`config.mk`:
```
export PLATFORM = asap7
export DESIGN_NAME = instr_fetch_aligner
export DESIGN_NICKNAME = d
export VERILOG_FILES = /design/src/rtl/instr_fetch_aligner_pkg.sv /design/src/rtl/instr_fetch_aligner.sv
export SDC_FILE = /design/constraint.sdc
export NUM_CORES = 1
export LEC_CHECK = 0
export BUFFER_PORTS_ARGS = -buffer_cell BUFx2_ASAP7_75t_R
export CAP_MARGIN = 30
export CELL_PAD_IN_SITES_DETAIL_PLACEMENT = 2
export CELL_PAD_IN_SITES_GLOBAL_PLACEMENT = 2
export CORE_MARGIN = 0.75
export CORE_UTILIZATION = 36
export CORNER = BC
export CTS_BUF_LIST = BUFx16f_ASAP7_75t_R
export DETAILED_ROUTE_END_ITERATION = 7
export HOLD_SLACK_MARGIN = 6.0
export PLACE_DENSITY = 0.82
export SLEW_MARGIN = 20
export SYNTH_ARGS = -nofsm -noshare
export SYNTH_HDL_FRONTEND = slang
export SYNTH_SLANG_ARGS = --single-unit
```
`constraint.sdc`:
```
# times in ps, capacitances in fF
create_clock -name clk -period 260 [get_ports clk]
set_input_delay 26 -clock clk [delete_from_list [all_inputs] [get_ports clk]]
set_output_delay 26 -clock clk [all_outputs]
set_load 0.5 [all_outputs]
```
`src/rtl/instr_fetch_aligner_pkg.sv`:
```
// Shared core configuration for the fetch path: fetch FSM encoding and
// the compressed-instruction test applied to a 16-bit parcel.
package instr_fetch_aligner_pkg;

    localparam int XLEN = 32;

    typedef enum logic [1:0] {
        IDLE  = 2'd0,
        FETCH = 2'd1,
        WAIT  = 2'd2,
        DRAIN = 2'd3
    } fetch_state_e;

    function automatic logic is_rvc(input logic [15:0] parcel);
        return parcel[1:0] != 2'b11;
    endfunction

endpackage

```
`src/rtl/instr_fetch_aligner.sv`:
```
// Fetches aligned 32-bit words for the current pc and extracts 16/32-bit
// instructions, stitching 32-bit instructions that straddle a word boundary.
module instr_fetch_aligner
    import instr_fetch_aligner_pkg::*;
(
    input  logic            clk,
    input  logic            rst_sync,
    input  logic [XLEN-1:0] pc,
    input  logic            jump,
    output logic            imem_req,
    output logic [XLEN-1:0] imem_addr,
    input  logic            imem_gnt,
    input  logic            imem_rvalid,
    input  logic [XLEN-1:0] imem_rdata,
    output logic [XLEN-1:0] instr,
    output logic            instr_valid,
    input  logic            id_ready,
    output logic            rvc,
    output logic            pc_advance,
    output logic [1:0]      dbg_state
);

    // Handshake: decode takes an instruction in any cycle where instr_valid
    // and id_ready are both high and jump is low; that cycle is pc_advance.

    fetch_state_e state_q, state_d;
    logic [31:0]  addr_q, addr_d;
    logic [31:0]  buf_word_q, buf_word_d;
    logic [29:0]  buf_tag_q, buf_tag_d;
    logic         buf_valid_q, buf_valid_d;
    logic [15:0]  half_lo_q, half_lo_d;
    logic         span_q, span_d;

    logic         hit;
    logic [15:0]  lo_half;
    logic [15:0]  hi_half;
    logic         pc_unused;

    assign pc_unused = pc[0];
    assign hit       = buf_valid_q && (buf_tag_q == pc[31:2]);
    assign lo_half   = buf_word_q[15:0];
    assign hi_half   = buf_word_q[31:16];

    assign imem_addr  = addr_q;
    assign dbg_state  = state_q;
    assign pc_advance = instr_valid & id_ready & ~jump;

    always_comb begin
        state_d     = state_q;
        addr_d      = addr_q;
        buf_word_d  = buf_word_q;
        buf_tag_d   = buf_tag_q;
        buf_valid_d = buf_valid_q;
        half_lo_d   = half_lo_q;
        span_d      = span_q;
        imem_req    = 1'b0;
        instr       = 32'h0;
        instr_valid = 1'b0;
        rvc         = 1'b0;

        case (state_q)
            IDLE: begin
                if (span_q) begin
                    // Buffer now holds the following word; its low half completes the instruction.
                    if (buf_valid_q) begin
                        instr       = {buf_word_q[15:0], half_lo_q};
                        instr_valid = 1'b1;
                        if (id_ready) begin
                            span_d = 1'b0;
                        end
                    end
                end else if (hit) begin
                    if (!pc[1]) begin
                        instr_valid = 1'b1;
                        if (is_rvc(lo_half)) begin
                            instr = {16'h0, lo_half};
                            rvc   = 1'b1;
                        end else begin
                            instr = buf_word_q;
                        end
                    end else if (is_rvc(hi_half)) begin
                        instr       = {16'h0, hi_half};
                        rvc         = 1'b1;
                        instr_valid = 1'b1;
                    end else begin
                        half_lo_d = hi_half;
                        span_d    = 1'b1;
                        addr_d    = {pc[31:2] + 30'd1, 2'b00};
                        state_d   = FETCH;
                    end
                end else begin
                    addr_d  = {pc[31:2], 2'b00};
                    state_d = FETCH;
                end
            end
            FETCH: begin
                imem_req = 1'b1;
                if (imem_gnt) begin
                    state_d = WAIT;
                end
            end
            WAIT: begin
                if (imem_rvalid) begin
                    buf_word_d  = imem_rdata;
                    buf_tag_d   = addr_q[31:2];
                    buf_valid_d = 1'b1;
                    state_d     = IDLE;
                end
            end
            DRAIN: begin
                if (imem_rvalid) begin
                    state_d = IDLE;
                end
            end
            default: state_d = IDLE;
        endcase

        // Redirect wins over everything; a response already in flight must still be absorbed.
        if (jump) begin
            buf_valid_d = 1'b0;
            span_d      = 1'b0;
            addr_d      = addr_q;
            case (state_q)
                FETCH:   state_d = imem_gnt ? DRAIN : IDLE;
                WAIT:    state_d = imem_rvalid ? IDLE : DRAIN;
                DRAIN:   state_d = imem_rvalid ? IDLE : DRAIN;
                default: state_d = IDLE;
            endcase
        end
    end

    always_ff @(posedge clk) begin
        if (rst_sync) begin
            state_q     <= IDLE;
            addr_q      <= 32'h0;
            buf_word_q  <= 32'h0;
            buf_tag_q   <= 30'h0;
            buf_valid_q <= 1'b0;
            half_lo_q   <= 16'h0;
            span_q      <= 1'b0;
        end else begin
            state_q     <= state_d;
            addr_q      <= addr_d;
            buf_word_q  <= buf_word_d;
            buf_tag_q   <= buf_tag_d;
            buf_valid_q <= buf_valid_d;
            half_lo_q   <= half_lo_d;
            span_q      <= span_d;
        end
    end

endmodule
```
==> results of run 1 <==
## cell type report
type | instances | area (µm²)
well taps | 114 | 3.32
fillers | 1521 | 130
inverters | 66 | 2.89
clock buffers | 9 | 2.89
tie cells | 2 | 0.0875
clock inverters | 7 | 0.787
multi-input cells | 443 | 50.4
repair buffers | 219 | 18.3
flip-flops and latches | 112 | 32.7
## power by group
group / total, mW / internal [mW] / leakage, nW / switching (mW)
Clock: 0.635 / 0.339 / 3.59 / 0.297
Sequential: 0.716 / 0.692 / 18.3 / 0.0241
Combinational: 0.247 / 0.128 / 54.1 / 0.119
Total: 1.60 / 1.16 / 76.0 / 0.439
## metrics by stage
stage	hold slack (ps)	cell area, µm²	std cells	total power [mW]	util
6_report	7.76	111	972	1.60	0.462
5_1_grt	5.55	111	972	1.63	0.462
3_3_place_gp	36.3	102	914	0.966	0.425
4_1_cts	6.10	109	958	1.60	0.454
2_1_floorplan	27.0	88.8	676	0.885	-
3_5_place_dp	37.3	102	914	0.970	0.425
## what timing repair did
action                     CTS  global route
setup buffers                8             6
setup endpoints to repair   35            71
pin swaps                    7            11
gates resized for setup     49            13
hold endpoints to repair    18             5
gates cloned                 2             3
hold buffers                18             5
## layout by cell type (no fill, tap or decap), types with 9 or more instances in the layout
cell / instances
AND2x2: 12
AND3x1: 26
AND4x1: 22
AO21x1: 26
AO22x2: 14
AOI21x1: 30
BUFx16f: 9
BUFx2: 142
BUFx3: 55
BUFx6f: 20
DFFHQNx1: 112
INVx1: 66
NAND2x1: 86
OA211x2: 87
OAI21x1: 16
OAI22x1: 16
OR2x2: 19
OR3x1: 11
XNOR2x2: 22
XOR2x2: 16
## sequential cells by signal (all words and copies together), names as in the netlist
register and flops:
half_lo_q 16, buf_word_q 32, dbg_state 2, buf_tag_q 30, imem_addr 30, span_q 1, buf_valid_q 1
## worst max-delay path by stage
stage	startpoint	end	cells past startpoint	slack (ps)
2_1_floorplan	buf_tag_q[26]	imem_addr[7]	8	9
3_3_place_gp	buf_tag_q[26]	instr[1]	9	2
3_5_place_dp	buf_tag_q[26]	instr[15]	8	-1
4_1_cts	buf_tag_q[9]	instr[1]	9	-29
5_1_grt	buf_tag_q[3]	instr[1]	9	-38
6_report	buf_tag_q[3]	instr[1]	9	-30
## cells by family (layout without fill, tap and decap cells)
family,Yosys count,in the layout,synth area share
compound gates,201,201,0.266
simple gates,199,199,0.208
buf+inv,119,301,0.0797
flops,112,112,0.368
xor+xnor,43,43,0.0785
other cells,1,2,0.000493
## metal layers
layer,GRT usage,wire length [µm]
M7,0,0
M6,0,0
M5,0.0243,67
M4,0.0236,149
M3,0.211,1270
M2,0.215,959
## critical path: stages, from the launching register on
cell and delay [ps]:
DFFHQNx1 43, XOR2x2 27, AND4x1 26, AND3x4 23, AND5x2 32, BUFx6f 14
OA211x2 19, AO21x1 11, AND2x2 14, BUFx3 12
==> results.sh, run 1 <==
export IMPL_status="finished with violations"
export IMPL_violations="negative setup slack"
export IMPL_cp_max_fo=4
export IMPL_finalHoldViolCount=0
export IMPL_vias=6948
export IMPL_setup_worst_path_end_class="output port"
export IMPL_synthTopCellsByArea="DFFHQNx1 37%, OA211x2 11%, NAND2x1 8.5%, XNOR2x2 4.0%, AOI21x1 3.9%"
export IMPL_setup_viol=53
export IMPL_r2r_end="half_lo_q[2]"
export IMPL_diodes=0
export IMPL_cp_start_kind="flip-flop"
export IMPL_synthTopCellsByCount="112 x DFFHQNx1, 87 x OA211x2, 86 x NAND2x1"
export IMPL_drt_iter0_drc=113
export IMPL_drc=0
export IMPL_yosysTopAreaCell="DFFHQNx1"
export IMPL_synth_most_common_cell="DFFHQNx1"
export IMPL_clock_path_buffers=2
export IMPL_p_per_area_mw_per_mm2=14300
export IMPL_grt_pass1_wl_mm=3.71
export IMPL_criticalPathCategory="flip-flop to output port"
export IMPL_rsz0062_at_grt="yes"
export IMPL_grt_max_degree=90
export IMPL_required_ps=234
export IMPL_port_buffer_count=136
export IMPL_hp_start="imem_rdata[7]"
export IMPL_die_h_um=17.2
export IMPL_drtAntennaViolNets=0
export IMPL_clkLatencyLatePin_ps=41
export IMPL_reg2reg_depth=9
export IMPL_max_cap_violations=0
export IMPL_cts_buffers=9
export IMPL_cts_sinks=112
export IMPL_initial_core_util=0.368
export IMPL_cts_clk_slew_worst_paths_ps=12
export IMPL_cts_tree="built"
export IMPL_final_nets=923
export IMPL_dr_pass1_iters=3
export IMPL_ys_seq_elements=112
export IMPL_synth_cells=675
export IMPL_fp_dieArea_um2=296
export IMPL_tightest_slew_ps=94.7
export IMPL_setup_tns_final_ps=-1021
export IMPL_pin_count=140
export IMPL_area_delta_synth_final_pct=25.5
export IMPL_ff2ff_setup_slack_ps=-8
export IMPL_max_slew_margin=0.704
export IMPL_min_path_cells=2
export IMPL_min_period_ps=290
export IMPL_h_tree_depth=3
export IMPL_syn_area_um2=88.8
export IMPL_track_usage=0.0979
export IMPL_yosysSeqAreaShare=0.368
export IMPL_via_per_inst=7.15
export IMPL_hold_path_end="buf_word_q[7]"
export IMPL_row_count=57
export IMPL_max_clock_freq_mhz=3450
export IMPL_fin_worst_skew_ps=6.05
export IMPL_drive_above_1_share=0.495
export IMPL_layout_setup_ws_ps=-29.9
export IMPL_r2r_start="buf_tag_q[3]"
export IMPL_die_w_um=17.2
export IMPL_yosysTopAreaCellShare=0.368
export IMPL_arrival_ps=264
export IMPL_hp_class="input pin to flip-flop"
export IMPL_fp_coreArea_um2=241
export IMPL_dp_slack_ps=-1.07
export IMPL_maxSlewViolCount=0
export IMPL_gp_congestion=0.558
export IMPL_cellLeakagePower_nw=76.0
export IMPL_wl_per_cell_um=2.51
export IMPL_hpwl_mm=1.73
export IMPL_wl_mm=2.44
export IMPL_ys_flop_type="DFFHQNx1"
export IMPL_vdd_ir_drop_worst_mv=5.63
export IMPL_yosysUniqueCellTypes=34
export IMPL_grt_pass1_vias=7044
export IMPL_overflow=0
export IMPL_ys_warnings_count=1
export IMPL_syn_area_per_cell_um2=0.132
export IMPL_synthArstFlopShare=0
export IMPL_ctsRootBufferMaster="BUFx16f"
export IMPL_period_share=1.12
Power figures use the tool's default switching activity.
==> inputs of run 2 (changes only) <==
--- a/config.mk
+++ b/config.mk
@@ -7,10 +7,8 @@
 export LEC_CHECK = 0
 export BUFFER_PORTS_ARGS = -buffer_cell BUFx2_ASAP7_75t_R
 export CAP_MARGIN = 30
-export CELL_PAD_IN_SITES_DETAIL_PLACEMENT = 2
-export CELL_PAD_IN_SITES_GLOBAL_PLACEMENT = 2
 export CORE_MARGIN = 0.75
-export CORE_UTILIZATION = 36
+export CORE_UTILIZATION = 56
 export CORNER = BC
 export CTS_BUF_LIST = BUFx16f_ASAP7_75t_R
 export DETAILED_ROUTE_END_ITERATION = 7
==> run 2 against run 1 <==
Effect of this change:
- the flow still finishes with violations (negative setup slack)
- non-clock buffer count down 11
- final cell count down 3.4%
- hold slack about the same
- routed wire length down 16%
- clock power up 4.3%
- critical endpoint unchanged
- largest power group unchanged
==> results.sh, run 2 (same netlist as run 1, synthesis figures left out) <==
export IMPL_drt_iter0_drc=209
export IMPL_grt_pass1_wl_mm=3.16
export IMPL_cp_start_kind="flip-flop"
export IMPL_setup_tns_final_ps=-888
export IMPL_place_area_um2=101
export IMPL_clkLatencyLatePin_ps=41
export IMPL_max_cap_violations=0
export IMPL_cts_sinks=112
export IMPL_nFillCells=696
export IMPL_wl_m2_um=703
export IMPL_max_slew_margin=0.715
export IMPL_layout_setup_ws_ps=-29.3
export IMPL_clock_path_buffers=2
export IMPL_die_h_um=14.1
export IMPL_cts_tree="built"
export IMPL_period_share=1.11
export IMPL_largest_register="buf_word_q"
export IMPL_vdd_ir_drop_worst_mv=7.73
export IMPL_track_usage=0.125
export IMPL_fp_coreArea_um2=156
export IMPL_design_area_um2=110
export IMPL_wl_m4_um=233
export IMPL_drc=0
export IMPL_hp_class="input pin to flip-flop"
export IMPL_hpwl_mm=1.45
export IMPL_final_common_cell="BUFx2"
export IMPL_fin_worst_skew_ps=5.33
export IMPL_final_nets=912
export IMPL_violations="negative setup slack"
export IMPL_wl_m3_mm=1.04
export IMPL_rsz0062_at_grt="yes"
export IMPL_max_clock_freq_mhz=3460
export IMPL_cp_max_fo=4
export IMPL_wl_per_cell_um=2.19
export IMPL_maxSlewViolCount=0
export IMPL_vias=7145
export IMPL_setup_viol=49
export IMPL_h_tree_depth=3
export IMPL_grt_pass1_vias=6686
export IMPL_area_delta_synth_final_pct=23.4
export IMPL_cellLeakagePower_nw=74.7
export IMPL_cts_clk_slew_worst_paths_ps=12
export IMPL_min_period_ps=289
export IMPL_row_count=46
export IMPL_criticalPathCategory="flip-flop to output port"
export IMPL_grt_max_degree=50
export IMPL_drive_above_1_share=0.486
export IMPL_die_w_um=14.1
export IMPL_port_buffer_count=136
export IMPL_wl_mm=2.05
export IMPL_arrival_ps=263
export IMPL_place_inst=886
export IMPL_via_per_inst=7.61
export IMPL_diodes=0
export IMPL_tightest_slew_ps=91.3
export IMPL_drtAntennaViolNets=0
export IMPL_pin_count=140
export IMPL_largest_register_ffs=32
export IMPL_setup_worst_path_end_class="output port"
export IMPL_gp_congestion=0.577
export IMPL_p_per_area_mw_per_mm2=14800
export IMPL_dr_pass1_iters=4
export IMPL_fp_dieArea_um2=199
export IMPL_overflow=0
export IMPL_finalHoldViolCount=0
export IMPL_final_cells=939
export IMPL_ctsRootBufferMaster="BUFx16f"
export IMPL_final_cell_mix="136 x BUFx2, 112 x DFFHQNx1, 87 x OA211x2, 86 x NAND2x1, 66 x INVx1"
export IMPL_cts_buffers=9
export IMPL_status="finished with violations"
export IMPL_required_ps=234
export IMPL_initial_core_util=0.568
==> run 2: cell count changes in the layout (fill, tap and decap cells not counted), moves of 2 or more <==
cell and delta:
BUFx2 -6, BUFx6f -5, INVx3 +3, AND3x4 -2, BUFx16f +2, INVx5 -2
INVx8 -2
==> run 2: cell type report <==
type / instances / area (µm²) / area share
multi-input cells: 443 / 50.2 / 0.458
flip-flops and latches: 112 / 32.7 / 0.298
repair buffers: 208 / 17.1 / 0.156
clock buffers: 11 / 3.53 / 0.0322
inverters: 66 / 2.89 / 0.0263
well taps: 92 / 2.68 / 0.0245
clock inverters: 5 / 0.394 / 0.00359
tie cells: 2 / 0.0875 / 0.000798
==> run 2: final timing paths <==
check / end / startpoint / slack, ps / depth (start not counted)
worst max-delay path: instr[1] / buf_tag_q[27] / -29 / 9
worst max register to register: half_lo_q[10] / buf_tag_q[27] / -5 / 9
worst min register to register: half_lo_q[1] / half_lo_q[1] / 37 / 1
worst min-delay path: buf_word_q[22] / imem_rdata[22] / 8 / 2
==> run 2: per-layer routing <==
| metal | global-route usage | share of wire |
|---|---|---|
| M4 | 0.0400 | 0.11 |
| M5 | 0.0312 | 0.037 |
| M2 | 0.268 | 0.34 |
| M3 | 0.265 | 0.51 |
| M6 | 0 | 0 |
| M7 | 0 | 0 |
==> run 2: per-stage QoR <==
step	setup WS [ps]	power [mW]	hold WS, ps	util
final	-29.3	1.62	7.76	0.701
after detailed placement	2.57	0.962	36.7	0.646
after global placement	4.11	0.959	36.2	0.646
after global routing	-33.8	1.65	6.15	0.701
after CTS	-29.0	1.62	6.24	0.692
after floorplan	9.21	0.885	27.0	-
==> run 2: where the power goes <==
part	internal (mW)	switching [mW]
combinational	0.123	0.116
sequential	0.693	0.0236
clock	0.394	0.268
==> run 2: timing repair <==
action                     4_1_cts  5_1_grt
cloned                           2        2
setup endpoints to repair       35       60
hold buffers                    18        0
hold endpoints to repair        18        0
setup buffers                    9        7
gates resized for setup         46        9
pin swaps                        9        4
==> run 2: critical path: stages, from the launching register on <==
cell and delay (ps):
DFFHQNx1 44, XOR2x1 18, AND4x1 25, AND4x2 30
AND5x2 31, BUFx6f 14, OA211x2 19, AO21x1 12
AND2x2 15, BUFx3 12
==> inputs of run 3 (changes only) <==
--- a/config.mk
+++ b/config.mk
@@ -7,7 +7,7 @@
 export LEC_CHECK = 0
 export BUFFER_PORTS_ARGS = -buffer_cell BUFx2_ASAP7_75t_R
 export CAP_MARGIN = 30
-export CORE_MARGIN = 0.75
+export CORE_MARGIN = 1
 export CORE_UTILIZATION = 56
 export CORNER = BC
 export CTS_BUF_LIST = BUFx16f_ASAP7_75t_R
==> run 3 against run 2 <==
Effect of this change:
- the run still ends with negative setup slack unresolved
- final cell count decreased by 0.21%
- first-iteration DRC count decreased by 11%
- combinational power about the same
- sequential power about the same
- sequential share of layout area about the same
- hold slack improved by 0.22 ps
- critical path depth unchanged
- register-to-register slack about the same
- flip-flop and latch count unchanged
- routed wire length decreased by 1.6%
- final area decreased by 0.12%
- largest power group unchanged
==> results.sh, run 3 (same netlist as run 1, synthesis figures left out) <==
export IMPL_pin_count=140
export IMPL_largest_register="buf_word_q"
export IMPL_required_ps=234
export IMPL_wl_per_cell_um=2.15
export IMPL_p_per_area_mw_per_mm2=14600
export IMPL_grt_pass1_vias=6526
export IMPL_drtAntennaViolNets=0
export IMPL_power_internal_mw=1.21
export IMPL_p_seq_frac=0.447
export IMPL_layout_setup_ws_ps=-27.4
export IMPL_setup_worst_path_end_class="output port"
export IMPL_fp_dieArea_um2=213
export IMPL_tightest_slew_ps=87.0
export IMPL_initial_core_util=0.570
export IMPL_period_share=1.11
export IMPL_maxSlewViolCount=0
export IMPL_drt_iter0_drc=187
export IMPL_slowest_delay_ps=42
export IMPL_status="finished with violations"
export IMPL_port_buffer_count=136
export IMPL_min_period_ps=287
export IMPL_max_clock_freq_mhz=3480
export IMPL_setup_viol=47
export IMPL_hpwl_mm=1.45
export IMPL_gp_congestion=0.570
export IMPL_final_common_cell="BUFx2"
export IMPL_max_slew_margin=0.728
export IMPL_largest_register_ffs=32
export IMPL_fp_coreArea_um2=156
export IMPL_hp_class="input pin to flip-flop"
export IMPL_die_h_um=14.6
export IMPL_cts_sinks=112
export IMPL_cp_start_kind="flip-flop"
export IMPL_h_tree_depth=3
export IMPL_arrival_ps=261
export IMPL_clkLatencyLatePin_ps=39
export IMPL_fin_worst_skew_ps=3.86
export IMPL_overflow=0
export IMPL_criticalPathCategory="flip-flop to output port"
export IMPL_vias=7063
export IMPL_final_nets=910
export IMPL_wl_mm=2.02
export IMPL_cts_buffers=9
export IMPL_diodes=0
export IMPL_die_w_um=14.6
export IMPL_clock_path_buffers=2
export IMPL_row_count=46
export IMPL_drc=0
export IMPL_cts_clk_slew_worst_paths_ps=12
export IMPL_cp_cell_sequence="XOR2x2 > AND4x1 > AND3x2 > AND5x2 > BUFx6f > OA211x2 > AO21x1 > AND2x2 > BUFx3"
export IMPL_power_mw=1.60
export IMPL_dp_slack_ps=2.79
export IMPL_combPwrFrac=0.149
export IMPL_crit_family="simple AND/OR/NAND/NOR gates"
export IMPL_vdd_ir_drop_worst_mv=5.76
export IMPL_cts_tree="built"
export IMPL_crit_buf_inv=2
export IMPL_ctsRootBufferMaster="BUFx16f"
export IMPL_swShare=0.247
export IMPL_final_cell_mix="132 x BUFx2, 112 x DFFHQNx1, 87 x OA211x2, 86 x NAND2x1, 67 x INVx1"
export IMPL_slowest_stage="DFFHQNx1"
export IMPL_final_cells=937
export IMPL_dr_pass1_iters=4
export IMPL_max_cap_violations=0
export IMPL_place_inst=890
export IMPL_setup_tns_final_ps=-814
export IMPL_via_per_inst=7.54
export IMPL_cellLeakagePower_nw=74.9
export IMPL_violations="negative setup slack"
export IMPL_track_usage=0.114
export IMPL_area_delta_synth_final_pct=23.3
export IMPL_drive_above_1_share=0.485
export IMPL_cp_max_fo=5
export IMPL_p_sw_uw=395
export IMPL_rsz0062_at_grt="yes"
export IMPL_grt_pass1_wl_mm=3.16
export IMPL_pwr_share_clk=0.404
export IMPL_finalHoldViolCount=0
export IMPL_grt_max_degree=50
==> run 3: cell type report <==
class                           count  area, µm²
Clock buffer                       11       3.53
Fill cell                         726       46.2
Clock inverter                      5      0.292
Multi-Input combinational cell    443       50.1
Tie cell                            2     0.0875
Tap cell                           92       2.68
Timing Repair Buffer              206       17.2
Inverter                           66       2.89
Sequential cell                   112       32.7
==> run 3: per-stage QoR <==
stage | util | instance area, µm² | hold slack (ps)
final | 0.703 | 109 | 7.98
after floorplan | - | 88.8 | 27.0
after global placement | 0.652 | 101 | 36.4
after global routing | 0.703 | 109 | 6.07
after detailed placement | 0.652 | 101 | 36.5
after CTS | 0.696 | 108 | 6.04
==> run 3: final timing paths <==
kind	start	to	slack, ps	cells after the start
max	buf_tag_q[6]	instr[1]	-27	9
min	imem_rdata[21]	buf_word_q[21]	8	2
max reg2reg	buf_tag_q[6]	half_lo_q[11]	-5	9
min reg2reg	half_lo_q[0]	half_lo_q[0]	37	1
==> run 3: timing repair <==
action                                  CTS  global route
setup buffers                             9             3
pin swaps                                10             3
hold buffers                              8             6
endpoints found under the setup margin   35            64
hold endpoints to repair                  8             6
gates resized for setup                  47            11
gates cloned                              2             4
==> run 3: layer usage <==
metal	vias up	global-route usage	wire length, µm
M7	-	0	0
M6	0	0	0
M5	0	0.0364	75
M4	84	0.0295	230
M3	517	0.235	1000
M2	3789	0.256	712
M1	2673	-	-
==> run 3: power by group through the flow <==
stage / clock network, mW / registers (mW) / logic (mW)
after global routing: 0.669 / 0.717 / 0.248
final: 0.647 / 0.716 / 0.238
after CTS: 0.650 / 0.717 / 0.235
after floorplan: 0 / 0.731 / 0.154
after global placement: 0 / 0.735 / 0.226
after detailed placement: 0 / 0.735 / 0.228
